Note: the PDK is modified. The flow below ran on IHP SG13G2 with a modified .lib file, in which the cells' delays, pin capacitances and power were randomly rescaled. The results are therefore not those of the original IHP SG13G2. The other PDK files (.lef, .gds, wire RC) are unchanged.

### src/rtl/pc_fetch_ctrl.sv
// pc_fetch_ctrl
//   Owns the program counter and sequences instruction fetch. A FETCH/WAIT/ISSUE
//   state machine issues requests to instruction memory, captures the returned
//   word, and holds it for decode until it is consumed. On consume, the next PC
//   comes from jr > jmp > br_taken > sequential.
//
//   Handshake: imem_req stays high with a constant imem_addr until imem_ack is
//   seen. imem_ack is ignored whenever imem_req is low. An instruction is
//   consumed in a cycle with instr_valid=1, dec_ready=1 and stall=0. Redirect
//   inputs are sampled only in that cycle.
//
//   Optional build macro: PC_FETCH_DELAY_SLOT_EN enables MIPS delay-slot
//   semantics. A redirect is held as a pending target and applied after the
//   next (slot) instruction is consumed.
//
// Ports:
//   clk, rst            clock, async active-high reset
//   imem_req/addr       fetch request and address (address = pc)
//   imem_ack/rdata      memory response
//   instr_valid/instr/instr_pc  instruction presented to decode
//   dec_ready, stall    consume control
//   br_taken/br_imm16, jmp/jmp_idx, jr/jr_target   redirect sources
//   addr_err            pulse in the consume cycle of a misaligned jr
//   pc                  current PC register
//   state_dbg           FSM state (0=FETCH, 1=WAIT, 2=ISSUE)
module pc_fetch_ctrl #(
  parameter logic [31:0] RESET_PC = 32'h00400000,
  parameter logic [31:0] EXC_VEC  = 32'h00400004
) (
  input  logic        clk,
  input  logic        rst,
  output logic        imem_req,
  output logic [31:0] imem_addr,
  input  logic        imem_ack,
  input  logic [31:0] imem_rdata,
  output logic        instr_valid,
  output logic [31:0] instr,
  output logic [31:0] instr_pc,
  input  logic        dec_ready,
  input  logic        stall,
  input  logic        br_taken,
  input  logic [15:0] br_imm16,
  input  logic        jmp,
  input  logic [25:0] jmp_idx,
  input  logic        jr,
  input  logic [31:0] jr_target,
  output logic        addr_err,
  output logic [31:0] pc,
  output logic [1:0]  state_dbg
);

  typedef enum logic [1:0] {
    S_FETCH = 2'd0,
    S_WAIT  = 2'd1,
    S_ISSUE = 2'd2
  } state_t;

  state_t      state;
  logic        consume;
  logic        jr_misaligned;
  logic [31:0] seq_pc;
  logic [31:0] br_off;
  logic [31:0] redir_pc;
  logic [31:0] next_pc;

  always_comb begin
    consume       = (state == S_ISSUE) && dec_ready && !stall;
    seq_pc        = instr_pc + 32'd4;
    // Word offset: sign-extend the 16-bit immediate and scale by 4.
    br_off        = {{14{br_imm16[15]}}, br_imm16, 2'b00};
    jr_misaligned = jr && (jr_target[1:0] != 2'b00);
    redir_pc      = seq_pc;
    if (jr)            redir_pc = jr_misaligned ? EXC_VEC : jr_target;
    else if (jmp)      redir_pc = {seq_pc[31:28], jmp_idx, 2'b00};
    else if (br_taken) redir_pc = seq_pc + br_off;
  end

  // Request is a function of state, gated by reset so it drops the moment
  // reset asserts and returns on the first cycle after release.
  assign imem_req  = !rst && (state != S_ISSUE);
  assign imem_addr = pc;
  assign state_dbg = state;

`ifdef PC_FETCH_DELAY_SLOT_EN
  logic        pend_valid;
  logic [31:0] pend_pc;
  logic        redir;

  always_comb begin
    redir    = jr || jmp || br_taken;
    // Slot instruction: apply the stored target; its own redirects are ignored.
    next_pc  = pend_valid ? pend_pc : seq_pc;
    addr_err = consume && !pend_valid && jr_misaligned;
  end

  always_ff @(posedge clk or posedge rst) begin
    if (rst) begin
      pend_valid <= 1'b0;
      pend_pc    <= 32'd0;
    end else if (consume) begin
      if (pend_valid) begin
        pend_valid <= 1'b0;
      end else if (redir) begin
        pend_valid <= 1'b1;
        pend_pc    <= redir_pc;
      end
    end
  end
`else
  always_comb begin
    next_pc  = redir_pc;
    addr_err = consume && jr_misaligned;
  end
`endif

  always_ff @(posedge clk or posedge rst) begin
    if (rst) begin
      state       <= S_FETCH;
      pc          <= RESET_PC;
      instr_valid <= 1'b0;
      instr       <= 32'd0;
      instr_pc    <= 32'd0;
    end else begin
      case (state)
        S_FETCH, S_WAIT: begin
          if (imem_ack) begin
            instr       <= imem_rdata;
            instr_pc    <= pc;
            instr_valid <= 1'b1;
            state       <= S_ISSUE;
          end else begin
            state <= S_WAIT;
          end
        end
        S_ISSUE: begin
          if (consume) begin
            pc          <= next_pc;
            instr_valid <= 1'b0;
            state       <= S_FETCH;
          end
        end
        default: state <= S_FETCH;
      endcase
    end
  end

endmodule

### config.mk
export PLATFORM = ihp-sg13g2
export DESIGN_NAME = pc_fetch_ctrl
export DESIGN_NICKNAME = d
export VERILOG_FILES = /design/src/rtl/pc_fetch_ctrl.sv
export SDC_FILE = /design/constraint.sdc
export NUM_CORES = 1
export LEC_CHECK = 0
export ABC_AREA = 1
export BUFFER_PORTS_ARGS = -buffer_cell sg13g2_buf_4
export CAP_MARGIN = 5
export CORE_MARGIN = 20
export CORE_UTILIZATION = 30
export CTS_BUF_LIST = sg13g2_buf_8
export CTS_CLUSTER_SIZE = 8
export DETAILED_ROUTE_END_ITERATION = 12
export LIB_FILES = /design/modified/sg13g2_stdcell_typ_1p20V_25C.lib
export SLEW_MARGIN = 30
export SYNTH_ARGS = -nofsm -noshare
export SYNTH_HDL_FRONTEND = slang
export SYNTH_SLANG_ARGS = --single-unit
### constraint.sdc
create_clock -name clk -period 8 [get_ports clk]
set_input_delay 0.4 -clock clk [delete_from_list [all_inputs] [get_ports clk]]
set_output_delay 0.4 -clock clk [all_outputs]
set_load 0.02 [all_outputs]
### ihp-sg13g2_excerpts/config.mk
# Some lines of ihp-sg13g2/config.mk
# A value set with ?= is a default, which the design's own settings replace.
export DONT_USE_CELLS += \
sg13g2_lgcp_1 \
sg13g2_sighold \
sg13g2_slgcp_1 \
sg13g2_dfrbp_2
export IO_PLACER_V ?= Metal2
export IO_PLACER_H ?= Metal3
export MIN_ROUTING_LAYER    ?= Metal2
export MAX_ROUTING_LAYER    ?= Metal5
### ihp-sg13g2_excerpts/tech.lef
# Some lines of ihp-sg13g2/lef/sg13g2_tech.lef
LAYER Metal1
  TYPE ROUTING ;
  DIRECTION HORIZONTAL ;
  PITCH 0.42 ;
  WIDTH 0.16 ;
END Metal1
LAYER Metal2
  TYPE ROUTING ;
  DIRECTION VERTICAL ;
  PITCH 0.48 ;
  WIDTH 0.20 ;
END Metal2
LAYER Metal3
  TYPE ROUTING ;
  DIRECTION HORIZONTAL ;
  PITCH 0.42 ;
  WIDTH 0.20 ;
END Metal3
LAYER Metal4
  TYPE ROUTING ;
  DIRECTION VERTICAL ;
  PITCH 0.48 ;
  WIDTH 0.20 ;
END Metal4
LAYER Metal5
  TYPE ROUTING ;
  DIRECTION HORIZONTAL ;
  PITCH 0.42 ;
  WIDTH 0.20 ;
END Metal5
# Some lines of ihp-sg13g2/lef/sg13g2_stdcell.lef
SITE CoreSite
  CLASS CORE ;
  SIZE 0.48 BY 3.78 ;
END CoreSite
### ihp-sg13g2_excerpts/setRC.tcl
# Some lines of ihp-sg13g2/setRC.tcl
# kohm/um and pF/um, for estimates until the routed wires are extracted.
set_layer_rc -layer Metal2 -resistance 2.53519E-03 -capacitance 1.69121E-04
set_layer_rc -layer Metal3 -resistance 1.54329E-03 -capacitance 1.82832E-04
set_layer_rc -layer Metal4 -resistance 6.31424E-04 -capacitance 1.66454E-04
set_layer_rc -layer Metal5 -resistance 6.84051E-04 -capacitance 8.57431E-05
set_wire_rc -signal -resistance 2.07259E-03 -capacitance 1.73072E-04
set_wire_rc -clock -resistance 2.48603E-03 -capacitance 1.44812E-04
### ihp-sg13g2_excerpts/modified/cells.lib
/* Modified .lib (not the original IHP SG13G2 values) */
/* An excerpt, not the whole library; the values are the modified ones that the flow read. Cells:
   for some kinds of gate, the type with the most instances after synthesis (run 1). It also covers
   part of the worst setup path after layout (run 1). Some of that path's arcs have their delay
   table, with only the index points near the path's slews and loads. The other tables are samples,
   cut to their first index points. Everything else is left out. */
/* /design/modified/sg13g2_stdcell_typ_1p20V_25C.lib (modified) */
library (sg13g2_stdcell_typ_1p20V_25C) {
  delay_model : table_lookup;
  capacitive_load_unit (1,pf);
  leakage_power_unit : "1pW";
  time_unit : "1ns";
  voltage_unit : "1V";
  nom_voltage : 1.2;
  power_lut_template (POWER_7x7ds1) {
    variable_1 : input_transition_time;
    variable_2 : total_output_net_capacitance;
  }
  lu_table_template (TIMING_DELAY_7x7ds1) {
    variable_1 : input_net_transition;
    variable_2 : total_output_net_capacitance;
  }
  power_lut_template (passive_POWER_7x1ds1) {
    variable_1 : input_transition_time;
  }
  cell (sg13g2_a21oi_1) {
    area : 9.072;
    cell_leakage_power : 178.584;
    pin (Y) {
      direction : "output";
      function : "!((A1*A2)+B1)";
      timing () {
        related_pin : "A1";
        timing_sense : negative_unate;
        timing_type : combinational;
        cell_rise (TIMING_DELAY_7x7ds1) {
          index_1 ("0.0186, 0.0966");
          index_2 ("0.001, 0.0234");
          values ( \
            "0.0562922, 0.214444", \
            "0.0871774, 0.253394" \
          );
        }
      }
      internal_power () {
        related_pin : "B1";
        rise_power (POWER_7x7ds1) {
          index_1 ("0.0186, 0.0966, 0.174");
          index_2 ("0.001, 0.0234");
          values ( \
            "0.00213864, 0.00256534", \
            "0.00208195, 0.00232801", \
            "0.00222881, 0.00225501" \
          );
        }
      }
    }
    pin (A1) {
      direction : "input";
      capacitance : 0.00289336;
    }
    pin (A2) {
      direction : "input";
      capacitance : 0.00292751;
    }
    pin (B1) {
      direction : "input";
      capacitance : 0.00276316;
    }
  }
  cell (sg13g2_and2_1) {
    area : 9.072;
    cell_leakage_power : 196.782;
    pin (X) {
      direction : "output";
      function : "(A*B)";
    }
    pin (A) {
      direction : "input";
      capacitance : 0.00292394;
    }
    pin (B) {
      direction : "input";
      capacitance : 0.00291654;
    }
  }
  cell (sg13g2_and2_2) {
    area : 10.8864;
    pin (X) {
      direction : "output";
      function : "(A*B)";
      timing () {
        related_pin : "A";
        timing_sense : positive_unate;
        timing_type : combinational;
        cell_rise (TIMING_DELAY_7x7ds1) {
          index_1 ("0.0186, 0.0966");
          index_2 ("0.001, 0.0468, 0.078");
          values ( \
            "0.120659, 0.235063, 0.299757", \
            "0.17411, 0.289752, 0.354443" \
          );
        }
      }
    }
    pin (A) {
      direction : "input";
      capacitance : 0.00291944;
    }
    pin (B) {
      direction : "input";
      capacitance : 0.0029362;
    }
  }
  cell (sg13g2_buf_1) {
    area : 7.2576;
    cell_leakage_power : 140.103;
    pin (X) {
      direction : "output";
      function : "A";
      timing () {
        related_pin : "A";
        timing_sense : positive_unate;
        timing_type : combinational;
        cell_rise (TIMING_DELAY_7x7ds1) {
          index_1 ("0.0186, 0.0966");
          index_2 ("0.001, 0.0234");
          values ( \
            "0.0422458, 0.0980178", \
            "0.0705282, 0.126844" \
          );
        }
      }
    }
    pin (A) {
      direction : "input";
      capacitance : 0.00224076;
    }
  }
  cell (sg13g2_dfrbpq_1) {
    area : 48.9888;
    cell_leakage_power : 602.409;
    pin (Q) {
      direction : "output";
      function : "IQ";
      timing () {
        related_pin : "CLK";
        timing_sense : non_unate;
        timing_type : rising_edge;
        cell_rise (TIMING_DELAY_7x7ds1) {
          index_1 ("0.0186, 0.0966");
          index_2 ("0.001, 0.0234, 0.039, 0.0648");
          values ( \
            "0.15006, 0.212694, 0.254277, 0.323272", \
            "0.186128, 0.249314, 0.291009, 0.35966" \
          );
        }
      }
    }
    pin (CLK) {
      direction : "input";
      capacitance : 0.00301895;
      internal_power () {
        rise_power (passive_POWER_7x1ds1) {
          index_1 ("0.0186, 0.0966, 0.174");
          values ( \
            "0.0167911, 0.016204, 0.0162441" \
          );
        }
      }
    }
    pin (D) {
      direction : "input";
      capacitance : 0.00154739;
    }
    pin (RESET_B) {
      direction : "input";
      capacitance : 0.00554446;
    }
    ff (IQ,IQN) {
      clear : "RESET_B'";
      clocked_on : "CLK";
      next_state : "D";
    }
  }
  cell (sg13g2_inv_1) {
    area : 5.4432;
    cell_leakage_power : 77.4939;
    pin (Y) {
      direction : "output";
      function : "!(A)";
    }
    pin (A) {
      direction : "input";
      capacitance : 0.00349829;
    }
  }
  cell (sg13g2_inv_2) {
    area : 7.2576;
    pin (Y) {
      direction : "output";
      function : "!(A)";
      timing () {
        related_pin : "A";
        timing_sense : negative_unate;
        timing_type : combinational;
        cell_rise (TIMING_DELAY_7x7ds1) {
          index_1 ("0.0966, 0.174");
          index_2 ("0.001, 0.0468, 0.078");
          values ( \
            "0.0440992, 0.165998, 0.224923", \
            "0.0541377, 0.209738, 0.275734" \
          );
        }
      }
    }
    pin (A) {
      direction : "input";
      capacitance : 0.00692335;
    }
  }
  cell (sg13g2_mux2_1) {
    area : 18.144;
    cell_leakage_power : 369.509;
    pin (X) {
      direction : "output";
      function : "(!S*A0)+(S*A1)";
      timing () {
        related_pin : "A0";
        timing_sense : positive_unate;
        timing_type : combinational;
        cell_rise (TIMING_DELAY_7x7ds1) {
          index_1 ("0.0186, 0.0966");
          index_2 ("0.001, 0.0234, 0.039");
          values ( \
            "0.113533, 0.215019, 0.278809", \
            "0.164568, 0.266532, 0.330461" \
          );
        }
      }
    }
    pin (A0) {
      direction : "input";
      capacitance : 0.00300299;
    }
    pin (A1) {
      direction : "input";
      capacitance : 0.00311538;
    }
    pin (S) {
      direction : "input";
      capacitance : 0.00545433;
    }
  }
  cell (sg13g2_nand2_1) {
    area : 7.2576;
    cell_leakage_power : 130.805;
    pin (Y) {
      direction : "output";
      function : "!(A*B)";
    }
    pin (A) {
      direction : "input";
      capacitance : 0.0031168;
    }
    pin (B) {
      direction : "input";
      capacitance : 0.00321637;
    }
  }
  cell (sg13g2_nand2_2) {
    area : 10.8864;
    pin (Y) {
      direction : "output";
      function : "!(A*B)";
      timing () {
        related_pin : "A";
        timing_sense : negative_unate;
        timing_type : combinational;
        cell_rise (TIMING_DELAY_7x7ds1) {
          index_1 ("0.0186, 0.0966, 0.174");
          index_2 ("0.001, 0.0468");
          values ( \
            "0.0265782, 0.112701", \
            "0.0506635, 0.168158", \
            "0.0623009, 0.211852" \
          );
        }
      }
    }
    pin (A) {
      direction : "input";
      capacitance : 0.00603895;
    }
    pin (B) {
      direction : "input";
      capacitance : 0.00617018;
    }
  }
  cell (sg13g2_nor2_1) {
    area : 7.2576;
    cell_leakage_power : 124.385;
    pin (Y) {
      direction : "output";
      function : "!(A+B)";
      internal_power () {
        related_pin : "B";
        rise_power (POWER_7x7ds1) {
          index_1 ("0.0186, 0.0966, 0.174");
          index_2 ("0.001, 0.0234, 0.039");
          values ( \
            "0.00345672, 0.00410326, 0.00410714", \
            "0.00332763, 0.00371129, 0.00376626", \
            "0.00356609, 0.00367706, 0.00370653" \
          );
        }
      }
    }
    pin (A) {
      direction : "input";
      capacitance : 0.00291905;
    }
    pin (B) {
      direction : "input";
      capacitance : 0.0028023;
    }
  }
  cell (sg13g2_nor2_2) {
    area : 10.8864;
    pin (Y) {
      direction : "output";
      function : "!(A+B)";
      timing () {
        related_pin : "B";
        timing_sense : negative_unate;
        timing_type : combinational;
        cell_rise (TIMING_DELAY_7x7ds1) {
          index_1 ("0.0186, 0.0966, 0.174");
          index_2 ("0.001, 0.0234");
          values ( \
            "0.0372731, 0.119181", \
            "0.0619019, 0.15989", \
            "0.0745752, 0.193936" \
          );
        }
      }
    }
    pin (A) {
      direction : "input";
      capacitance : 0.00557119;
    }
    pin (B) {
      direction : "input";
      capacitance : 0.00538015;
    }
  }
  cell (sg13g2_o21ai_1) {
    area : 9.072;
    cell_leakage_power : 162.099;
    pin (Y) {
      direction : "output";
      function : "!((A1+A2)*B1)";
      timing () {
        related_pin : "A1";
        timing_sense : negative_unate;
        timing_type : combinational;
        cell_rise (TIMING_DELAY_7x7ds1) {
          index_1 ("0.0186, 0.0966, 0.174");
          index_2 ("0.001, 0.0234");
          values ( \
            "0.0909044, 0.304133", \
            "0.129674, 0.348204", \
            "0.154882, 0.38592" \
          );
        }
      }
    }
    pin (A1) {
      direction : "input";
      capacitance : 0.0034727;
    }
    pin (A2) {
      direction : "input";
      capacitance : 0.00344082;
    }
    pin (B1) {
      direction : "input";
      capacitance : 0.00330592;
    }
  }
  cell (sg13g2_or2_1) {
    area : 9.072;
    cell_leakage_power : 129.831;
    pin (X) {
      direction : "output";
      function : "(A+B)";
      timing () {
        related_pin : "A";
        timing_sense : positive_unate;
        timing_type : combinational;
        cell_rise (TIMING_DELAY_7x7ds1) {
          index_1 ("0.0186, 0.0966");
          index_2 ("0.001, 0.0234");
          values ( \
            "0.0535484, 0.116224", \
            "0.0888539, 0.152027" \
          );
        }
      }
    }
    pin (A) {
      direction : "input";
      capacitance : 0.00251812;
    }
    pin (B) {
      direction : "input";
      capacitance : 0.00234306;
    }
  }
  cell (sg13g2_xnor2_1) {
    area : 14.5152;
    cell_leakage_power : 229.825;
    pin (Y) {
      direction : "output";
      function : "!(A^B)";
      timing () {
        related_pin : "A";
        timing_sense : non_unate;
        timing_type : combinational;
        cell_rise (TIMING_DELAY_7x7ds1) {
          index_1 ("0.0186, 0.0966, 0.174");
          index_2 ("0.001, 0.0234");
          values ( \
            "0.0750666, 0.257253", \
            "0.113074, 0.301645", \
            "0.136685, 0.339986" \
          );
        }
      }
    }
    pin (A) {
      direction : "input";
      capacitance : 0.00601532;
    }
    pin (B) {
      direction : "input";
      capacitance : 0.00544449;
    }
  }
}
# results with the modified .lib
* Word level (Yosys, flattened, before mapping) *
Index checks and enable logic that the tools add are counted.

storage, ports and cells
  word-level logic and storage cells = 36
  register bits = 99

operators by class
  add/subtract/negate cells = 2
  equal/unequal tests = 5
  reductions and logical operators = 14
  mux-type cells = 10

operator list
  operator                                             count
  two-way mux 32 bit                                   4
  adder 32 x 3 -> 32 bit, second input constant        1
  adder 32 bit                                         1
  != test 2 bit, second input constant                 3
  logical AND 1 bit                                    5
  two-way mux 2 bit                                    2
  one-hot mux 2 bit (2 select lines)                   1
  AND reduction 2 bit                                  2
  nonzero test 2 bit                                   2
  AND reduction 3 bit                                  1
  equality test 2 x 1 -> 1 bit, second input constant  1
  equality test 2 bit, second input constant           1
  zero test 1 bit                                      2
  zero test 2 bit                                      1
  two-way mux 1 bit                                    2
  one-hot mux 1 bit (2 select lines)                   1
  OR reduction 2 bit                                   1

* Depth between registers and ports, before layout *
Gate-level depths: netlist (run 1).

  word-level depth = 5
  gate-level depth with buffers = 40

* Least setup slack after synthesis (run 1) *
No wires, ideal clock.

  kind = reg2reg
  start = register instr_pc[2]
  end = register pc[31] (netlist: imem_addr[31])
  cell stages (with the launch flop) = 38
  arrival = 4006 ps
  path slack = 3879 ps
  buffers on the path = 1
  library setup time = 115 ps
  cells stage by stage = dfrbpq_1 -> buf_16 -> nand2_2 -> nor3_2 -> nand2_2 -> nor2_2 -> nand2_2 -> nor2_2 -> inv_2 -> nor2b_2 -> nand2_2 -> nor2_2 -> and2_2 -> nand2_2 -> nor2_2 -> nand2_2 -> nor2_2 -> nand2_2 -> [... 2 more ...] -> nor2_2 -> nand2_2 -> nor2_2 -> nand2_2 -> nor2b_2 -> xor2_1 -> xnor2_1 -> inv_2 -> nor2_2 -> nand2_2 -> nand3_1 -> a21oi_2 -> nor2b_2 -> nor3_1 -> inv_1 -> nand4_1 -> a21oi_2 -> nor2b_2

on the way
  word-level cells in the longest chain between the ends = 5

RTL lines
  element                   RTL line  source
  start: declaration        38        output logic [31:0] instr_pc,
  start signal: assignment  128       instr_pc <= pc;
  adder 32 x 3 -> 32 bit *  68        seq_pc = instr_pc + 32'd4;
  adder 32 bit              75        else if (br_taken) redir_pc = seq_pc + br_off;
  two-way mux 32 bit        75
  two-way mux 32 bit *      74        else if (jmp) redir_pc = {seq_pc[31:28], jmp_idx, 2'b00};
  two-way mux 32 bit *      73        if (jr) redir_pc = jr_misaligned ? EXC_VEC : jr_target;
  end signal: assignment    137       pc <= next_pc;
  end: declaration          48        output logic [31:0] pc,

Mark *: on every way between the ends. The rest lies on a longest branch, timed or not.
A chain may end at the register's enable or synchronous reset.

* Worst setup path after layout (run 1) *
Ends and elaborated chain as after synthesis.

* The excerpt's cells in the synthesized netlist (run 1) *
cells by type
  cell                           count  total area (µm²)
  nor2_1                         115    834.6
  dfrbpq_1                       99     4849.9
  inv_1                          85     462.7
  a21oi_1                        81     734.8
  nand2_1                        62     450.0
  buf_1                          58     420.9
  o21ai_1                        41     372.0
  mux2_1                         37     671.3
  xnor2_1                        27     391.9
  nand2_2                        12     130.6
  nor2_2                         11     119.8
  or2_1                          5      45.4
  inv_2                          5      36.3
  and2_1                         4      36.3
  and2_2                         1      10.9
  types not in the excerpt (22)  164    1868.2
  total                          807    11435.5

* Worst setup path after layout (run 1), arc by arc *
Extracted parasitics: loads include the wires, and delays are computed at the effective capacitance, not at the whole load.

start of the path
  kind = reg2reg
  clock arrival at the launching flip-flop = 0.2049 ns

arcs
  cell               pins      edges         input wire delay (ns)  input transition (ns)  fanout  output load (pF)  arc delay (ns)
  dfrbpq_1           CLK to Q  rise to rise  0.0000                 0.0315                 7       0.0377            0.2566
  nand2_2            A to Y    rise to fall  0.0002                 0.1514                 4       0.0175            0.1389
  nor3_2             C to Y    fall to rise  0.0002                 0.1069                 2       0.0102            0.1376
  nand2_2            A to Y    rise to fall  0.0001                 0.1295                 4       0.0180            0.1334
  nor2_2             B to Y    fall to rise  0.0001                 0.1041                 3       0.0150            0.1256
  nand2_2            A to Y    rise to fall  0.0001                 0.1065                 3       0.0126            0.1062
  nor2_2             B to Y    fall to rise  0.0001                 0.0797                 2       0.0108            0.0979
  inv_2              A to Y    rise to fall  0.0000                 0.0829                 2       0.0093            0.0593
  nor2b_2            A to Y    fall to rise  0.0000                 0.0395                 3       0.0182            0.1066
  nand2_2            A to Y    rise to fall  0.0002                 0.1104                 2       0.0102            0.0988
  nor2_2             B to Y    fall to rise  0.0001                 0.0724                 3       0.0124            0.1017
  and2_2             A to X    rise to rise  0.0001                 0.0889                 3       0.0144            0.2025
  [... 14 more ...]  n/a       n/a           n/a                    n/a                    n/a     n/a               n/a
  inv_2              A to Y    fall to rise  0.0001                 0.1431                 2       0.0128            0.0866
  nor2_2             B to Y    rise to fall  0.0001                 0.0686                 2       0.0130            0.0645
  nand2_2            A to Y    fall to rise  0.0001                 0.0557                 1       0.0039            0.0445
  nand3_1            A to Y    rise to fall  0.0000                 0.0412                 1       0.0061            0.1081
  a21oi_2            B1 to Y   fall to rise  0.0001                 0.1034                 2       0.0132            0.1283
  nor2b_2            A to Y    rise to fall  0.0001                 0.1064                 3       0.0123            0.0741
  nor3_1             C to Y    fall to rise  0.0001                 0.0494                 2       0.0099            0.1748
  nor2b_1            A to Y    rise to fall  0.0001                 0.1918                 1       0.0054            0.0919
  a21oi_1            A1 to Y   fall to rise  0.0001                 0.0634                 1       0.0069            0.1171
  nor2b_2            A to Y    rise to fall  0.0000                 0.1199                 1       0.0064            0.0637
  a21oi_2            A1 to Y   fall to rise  0.0000                 0.0421                 1       0.0070            0.0817
  nor2b_2            A to Y    rise to fall  0.0001                 0.0819                 1       0.0027            0.0463

at the end point
  arrival = 4.6698 ns
  required time = 8.0860 ns
  path slack = 3.4162 ns

# results with the modified .lib
==> flow_metrics.env, run 1 <==
export IMPL_postSynthAreaPerCell_um2=14.2
export IMPL_final_area_um2=15300
export IMPL_finalNonFillerCells=1076
export IMPL_cts_max_level=4
export IMPL_drt_iter0_markers=179
export IMPL_vias_per_cell=5.50
export IMPL_required_ps=8090
export IMPL_die_height_um=235
export IMPL_clockBufferDepth=2
export IMPL_setup_slack_ps=3420
export IMPL_postRouteWirelength_um=31700
export IMPL_slew_viol_final=0
export IMPL_root_buffer="buf_8"
export IMPL_grt_overflow=0
export IMPL_skew_ps=13.5
export IMPL_startpoint_type="register"
export IMPL_violations="fanout limit"
export IMPL_postRouteAntennaNets=0
export IMPL_nNetsFinal=1179
export IMPL_worstPathArrival_ps=4670
export IMPL_maxSlewHeadroom_pct=79.0
export IMPL_post_dp_cell_area_um2=14900
export IMPL_hpwl_um=26900
export IMPL_p_leak_nw=2610
export IMPL_postCtsSetupRepairBufs=0
export IMPL_hp_class="reg2reg"
export IMPL_grt_total_usage_pct=7.47
export IMPL_min_from="imem_addr[22]$_DFFE_PP1P_"
export IMPL_tightest_slew_ps=527
export IMPL_cts_sinks=99
export IMPL_cp_slowest_stage_delay_ps=270
export IMPL_grt_pass1_vias=6266
export IMPL_p_per_area_nw_per_um2=209
export IMPL_cts_tree="built"
export IMPL_io_pins=247
export IMPL_die_w_um=235
export IMPL_synth_seq_area_share_pct=42.4
export IMPL_worstSetupEndpointType="register"
export IMPL_synth_cells=807
export IMPL_area_growth_pct=34.0
export IMPL_pre_cts_ws_ps=3420
export IMPL_first_pass_iters=4
export IMPL_period_share_pct=57.3
export IMPL_route_detailed_drc=0
export IMPL_peakVddDrop_mv=3.57
export IMPL_critPathLaunch="instr_pc[2]$_DFFE_PP0P_"
export IMPL_hold_viol=0
export IMPL_status="finished with violations"
export IMPL_period_needed_ps=4580
export IMPL_r2r_start="instr_pc[2]$_DFFE_PP0P_"
export IMPL_synth_seq_cells=99
export IMPL_ys_types=37
export IMPL_rsz0062_at_grt="no"
export IMPL_cts_hold_buffers=0
export IMPL_die_area_um2=55300
export IMPL_post_drt_wl_per_cell_um=29.4
export IMPL_coreArea_um2=36800
export IMPL_p_total_mw=3.20
export IMPL_vias=5913
export IMPL_cts_buffers=17
export IMPL_drive_gt1_share_pct=28.3
export IMPL_n_antenna_cell=0
export IMPL_synthFlopType="dfrbpq_1"
export IMPL_port_buffers=246
export IMPL_synth_warnings=1
export IMPL_synth_nets=921
export IMPL_dp_cells=1046
export IMPL_critical_path_class="reg2reg"
export IMPL_finalSetupViolations=0
export IMPL_path_max_fanout=7
export IMPL_cap_violations=0
export IMPL_start_util_pct=31.0
export IMPL_grt_pass1_wl_um=45700
export IMPL_post_cts_resized=0
export IMPL_critPathMostFrequentCell="nand2_2"
export IMPL_cp_slowest_cell="xor2_1"
export IMPL_clk_pin_slew_ps=30
export IMPL_grt_max_degree=17
export IMPL_drv_fanout=1
export IMPL_taps=0
export IMPL_max_freq_ghz=0.218
export IMPL_antenna_found_initial=0
export IMPL_clock_latency_ps=210
export IMPL_synth_area_um2=11400
export IMPL_place_gp_congestion=0.590
export IMPL_setup_tns_ps=0
export IMPL_rows=50
final timing paths:
path	end	slack [ps]	depth (start not counted)
worst max-delay path	imem_addr[31]$_DFFE_PP0P_	3420	37
worst min-delay path	instr_pc[22]$_DFFE_PP0P_	270	1
worst max register to register	imem_addr[31]$_DFFE_PP0P_	3420	37
worst min register to register	instr_pc[22]$_DFFE_PP0P_	270	1
max in group asynchronous	instr_pc[4]$_DFFE_PP0P_	6630	6
min in group asynchronous	instr[7]$_DFFE_PP0P_	610	2
cells in the final DEF, fill, tap and decap left out, types with 7 or more instances in the layout:
| cell | netlist | layout |
|---|---|---|
| a21o_1 | 23 | 23 |
| a21oi_1 | 81 | 81 |
| a221oi_1 | 14 | 14 |
| a22oi_1 | 18 | 18 |
| buf_1 | 58 | 58 |
| buf_4 | 1 | 246 |
| buf_8 | 3 | 17 |
| dfrbpq_1 | 99 | 99 |
| inv_1 | 85 | 98 |
| mux2_1 | 37 | 37 |
| nand2_1 | 62 | 62 |
| nand2_2 | 12 | 12 |
| nand2b_1 | 9 | 9 |
| nor2_1 | 115 | 115 |
| nor2_2 | 11 | 11 |
| nor2b_1 | 48 | 48 |
| nor3_1 | 18 | 18 |
| o21ai_1 | 41 | 41 |
| xnor2_1 | 27 | 27 |
| xor2_1 | 7 | 7 |
layout make-up:
class                   instances  area, µm²
clock buffers                  17        401
repair buffers                304       3990
fillers                      2331      21500
multi-input cells             552       5500
flip-flops and latches         99       4850
clock inverters                13       70.8
inverters                      91        510
flip-flops by register name, summed over array words and instances, names as in the netlist:
register and cells:
imem_addr 32, instr 32, instr_pc 32, instr_valid 1, state_dbg 2
synthesized netlist by cell type, types with 2 or more instances:
library cell	n	share of area [%]
nor2_1	115	7.3
dfrbpq_1	99	42
inv_1	85	4.0
a21oi_1	81	6.4
nand2_1	62	3.9
buf_1	58	3.7
nor2b_1	48	3.8
o21ai_1	41	3.3
mux2_1	37	5.9
xnor2_1	27	3.4
a21o_1	23	2.6
a22oi_1	18	1.7
nor3_1	18	1.4
a221oi_1	14	1.8
nand2_2	12	1.1
nor2_2	11	1.0
nand2b_1	9	0.71
xor2_1	7	0.89
inv_2	5	0.32
nand3_1	5	0.40
nor2b_2	5	0.56
or2_1	5	0.40
and2_1	4	0.32
buf_8	3	0.62
a21oi_2	2	0.25
or2_2	2	0.19
per-layer routing:
layer	GRT usage (%)	wire (µm)
Metal4	0	331
Metal2	17.0	15900
Metal5	0	0
Metal3	13.2	15500
worst max-delay path: cells and delay by family (launching register included):
kind                      cells  cell delay [ps]
AOI/OAI and AO/OA             3              330
and+or+nand+nor              30             3240
buffers and inverters         2              150
xor gates and xnor gates      2              480
DFF                           1              260
stage by stage:
stage	hold slack (ps)	utilization, %
4_1_cts	278	41.6
6_report	274	41.6
3_5_place_dp	268	40.3
5_1_grt	290	41.6
3_3_place_gp	265	40.3
2_1_floorplan	254	-
logic make-up after synthesis:
group,synth area share [%]
AO/OA/AOI/OAI,16.0
XOR/XNOR,4.32
AND/OR/NAND/NOR,21.8
buffers and inverters,9.49
multiplexers,6.05
flip-flops,42.4
where the power goes:
group | total (mW) | internal [mW] | switching [mW]
clock network | 0.344 | 0.198 | 0.144
logic | 1.27 | 0.704 | 0.568
registers | 1.58 | 1.45 | 0.132
total | 3.20 | 2.35 | 0.844
Power figures use the tool's default switching activity.
==> run 2: changes to the inputs <==
==> constraint.sdc (replaced) <==
create_clock -name clk -period 4.2 [get_ports clk]
set_input_delay 0.21 -clock clk [delete_from_list [all_inputs] [get_ports clk]]
set_output_delay 0.21 -clock clk [all_outputs]
set_load 0.02 [all_outputs]
# results with the modified .lib
==> flow_metrics.env, run 2 (same netlist as run 1, synthesis figures left out) <==
export IMPL_required_ps=4290
export IMPL_drt_iter0_markers=235
export IMPL_die_w_um=235
export IMPL_cts_max_level=4
export IMPL_rows=50
export IMPL_root_buffer="buf_8"
export IMPL_grt_max_degree=17
export IMPL_clk_pin_slew_ps=30
export IMPL_cap_violations=0
export IMPL_postRouteAntennaNets=0
export IMPL_worstSetupEndpointType="register"
export IMPL_grt_overflow=0
export IMPL_skew_ps=5.31
export IMPL_violations="fanout limit"
export IMPL_post_drt_wl_per_cell_um=29.3
export IMPL_n_antenna_cell=0
export IMPL_cts_sinks=99
export IMPL_critical_path_class="reg2reg"
export IMPL_post_dp_cell_area_um2=14900
export IMPL_path_max_fanout=3
export IMPL_worstPathArrival_ps=4090
export IMPL_taps=0
export IMPL_pre_cts_ws_ps=-63.5
export IMPL_cp_buffers_inverters=3
export IMPL_place_gp_congestion=0.594
export IMPL_dr_wl_metal3_um=15600
export IMPL_nNetsFinal=1206
export IMPL_postRouteWirelength_um=32300
export IMPL_layout_commonest_cell="buf_4"
export IMPL_dp_cells=1058
export IMPL_grt_pass1_vias=6413
export IMPL_finalSetupViolations=0
export IMPL_status="finished with violations"
export IMPL_tightest_slew_ps=457
export IMPL_drt_metal2_wl_um=16200
export IMPL_p_leak_nw=2570
export IMPL_setup_slack_ps=199
export IMPL_hold_viol=0
export IMPL_metal4_wirelength_um=531
export IMPL_io_pins=247
export IMPL_coreArea_um2=36800
export IMPL_p_per_area_nw_per_um2=395
export IMPL_period_share_pct=95.3
export IMPL_vias=6123
export IMPL_clockBufferDepth=2
export IMPL_final_area_um2=15700
export IMPL_final_cell_mix="buf_4 (246), nor2_1 (103), dfrbpq_1 (96)"
export IMPL_clock_latency_ps=200
export IMPL_max_freq_ghz=0.250
export IMPL_cts_buffers=17
export IMPL_slew_viol_final=0
export IMPL_vias_per_cell=5.55
export IMPL_hp_class="in2reg"
export IMPL_drive_gt1_share_pct=31.4
export IMPL_drv_fanout=1
export IMPL_whs_ps=132
export IMPL_peakVddDrop_mv=6.30
export IMPL_hpwl_um=27100
export IMPL_cp_top_family="simple AND/OR/NAND/NOR gates"
export IMPL_grt_pass1_wl_um=46400
export IMPL_period_needed_ps=4000
export IMPL_finalNonFillerCells=1103
export IMPL_route_detailed_drc=0
export IMPL_cts_tree="built"
export IMPL_startpoint_type="register"
export IMPL_cp_slowest_stage_delay_ps=230
export IMPL_first_pass_iters=4
export IMPL_critPathMostFrequentCell="nand2_2"
export IMPL_grt_total_usage_pct=7.58
export IMPL_port_buffers=246
export IMPL_area_growth_pct=37.4
export IMPL_post_route_util_pct=42.7
export IMPL_antenna_found_initial=0
export IMPL_rsz0062_at_grt="yes"
export IMPL_start_util_pct=31.0
export IMPL_cp_slowest_cell="xor2_1"
export IMPL_die_height_um=235
export IMPL_die_area_um2=55300
export IMPL_maxSlewHeadroom_pct=81.8
## run 2: changes by cell type in the layout (fill, tap and decap cells not counted), sizes merged
cell	delta
buf	+27
## run 2: area by class of cell
type / count / area, µm²
multi-input combinational: 552 / 5670
fill: 2304 / 21100
inverter: 91 / 519
clock buffer: 17 / 401
timing repair buffer: 331 / 4190
sequential: 99 / 4860
clock inverter: 13 / 70.8
## run 2: metrics by stage
step | TNS (ps) | total power [mW]
floorplan | 0 | 4.44
CTS | 0 | 6.17
global route | -514 | 6.50
finish | 0 | 6.21
global placement | 0 | 5.48
detailed placement | -96.0 | 5.50
## run 2: worst register-to-register path: cells and delay by family, from the launching register on
family	cells	stage delay (ps)
buffers and inverters	3	200
AND/OR/NAND/NOR	28	2730
flip-flops	1	180
XOR/XNOR	2	360
AO/OA/AOI/OAI	3	420
## run 2: routing by layer
metal,part of all wire (%),vias up,global-route usage [%]
Metal4,1.6,2,0
Metal2,50,2775,17.5
Metal1,-,3253,-
Metal5,0.025,-,0
Metal3,48,93,13.2
## run 2: worst paths after layout
kind	startpoint	to	slack [ps]	cells past startpoint
setup / recovery	instr_pc[3]$_DFFE_PP0P_	imem_addr[31]$_DFFE_PP0P_	200	36
hold / removal	imem_ack	state_dbg[0]$_DFFE_PP0P_	130	2
setup reg to reg	instr_pc[3]$_DFFE_PP0P_	imem_addr[31]$_DFFE_PP0P_	200	36
hold reg to reg	imem_addr[22]$_DFFE_PP1P_	instr_pc[22]$_DFFE_PP0P_	280	1
max in group asynchronous	rst	imem_addr[20]$_DFFE_PP0P_	2840	8
min in group asynchronous	rst	instr[6]$_DFFE_PP0P_	300	2
## run 2: report_power, final
group	switching, mW	internal [mW]
clock network	0.280	0.378
registers	0.242	2.76
logic	1.14	1.40
## run 2: repair_timing
item                                    in CTS  in global routing
hold endpoints to repair                     0                  0
pin swaps                                    1                 12
resized for setup                            3                 39
setup buffers                                1                 14
hold buffers                                 0                  0
endpoints found under the setup margin       2                 10
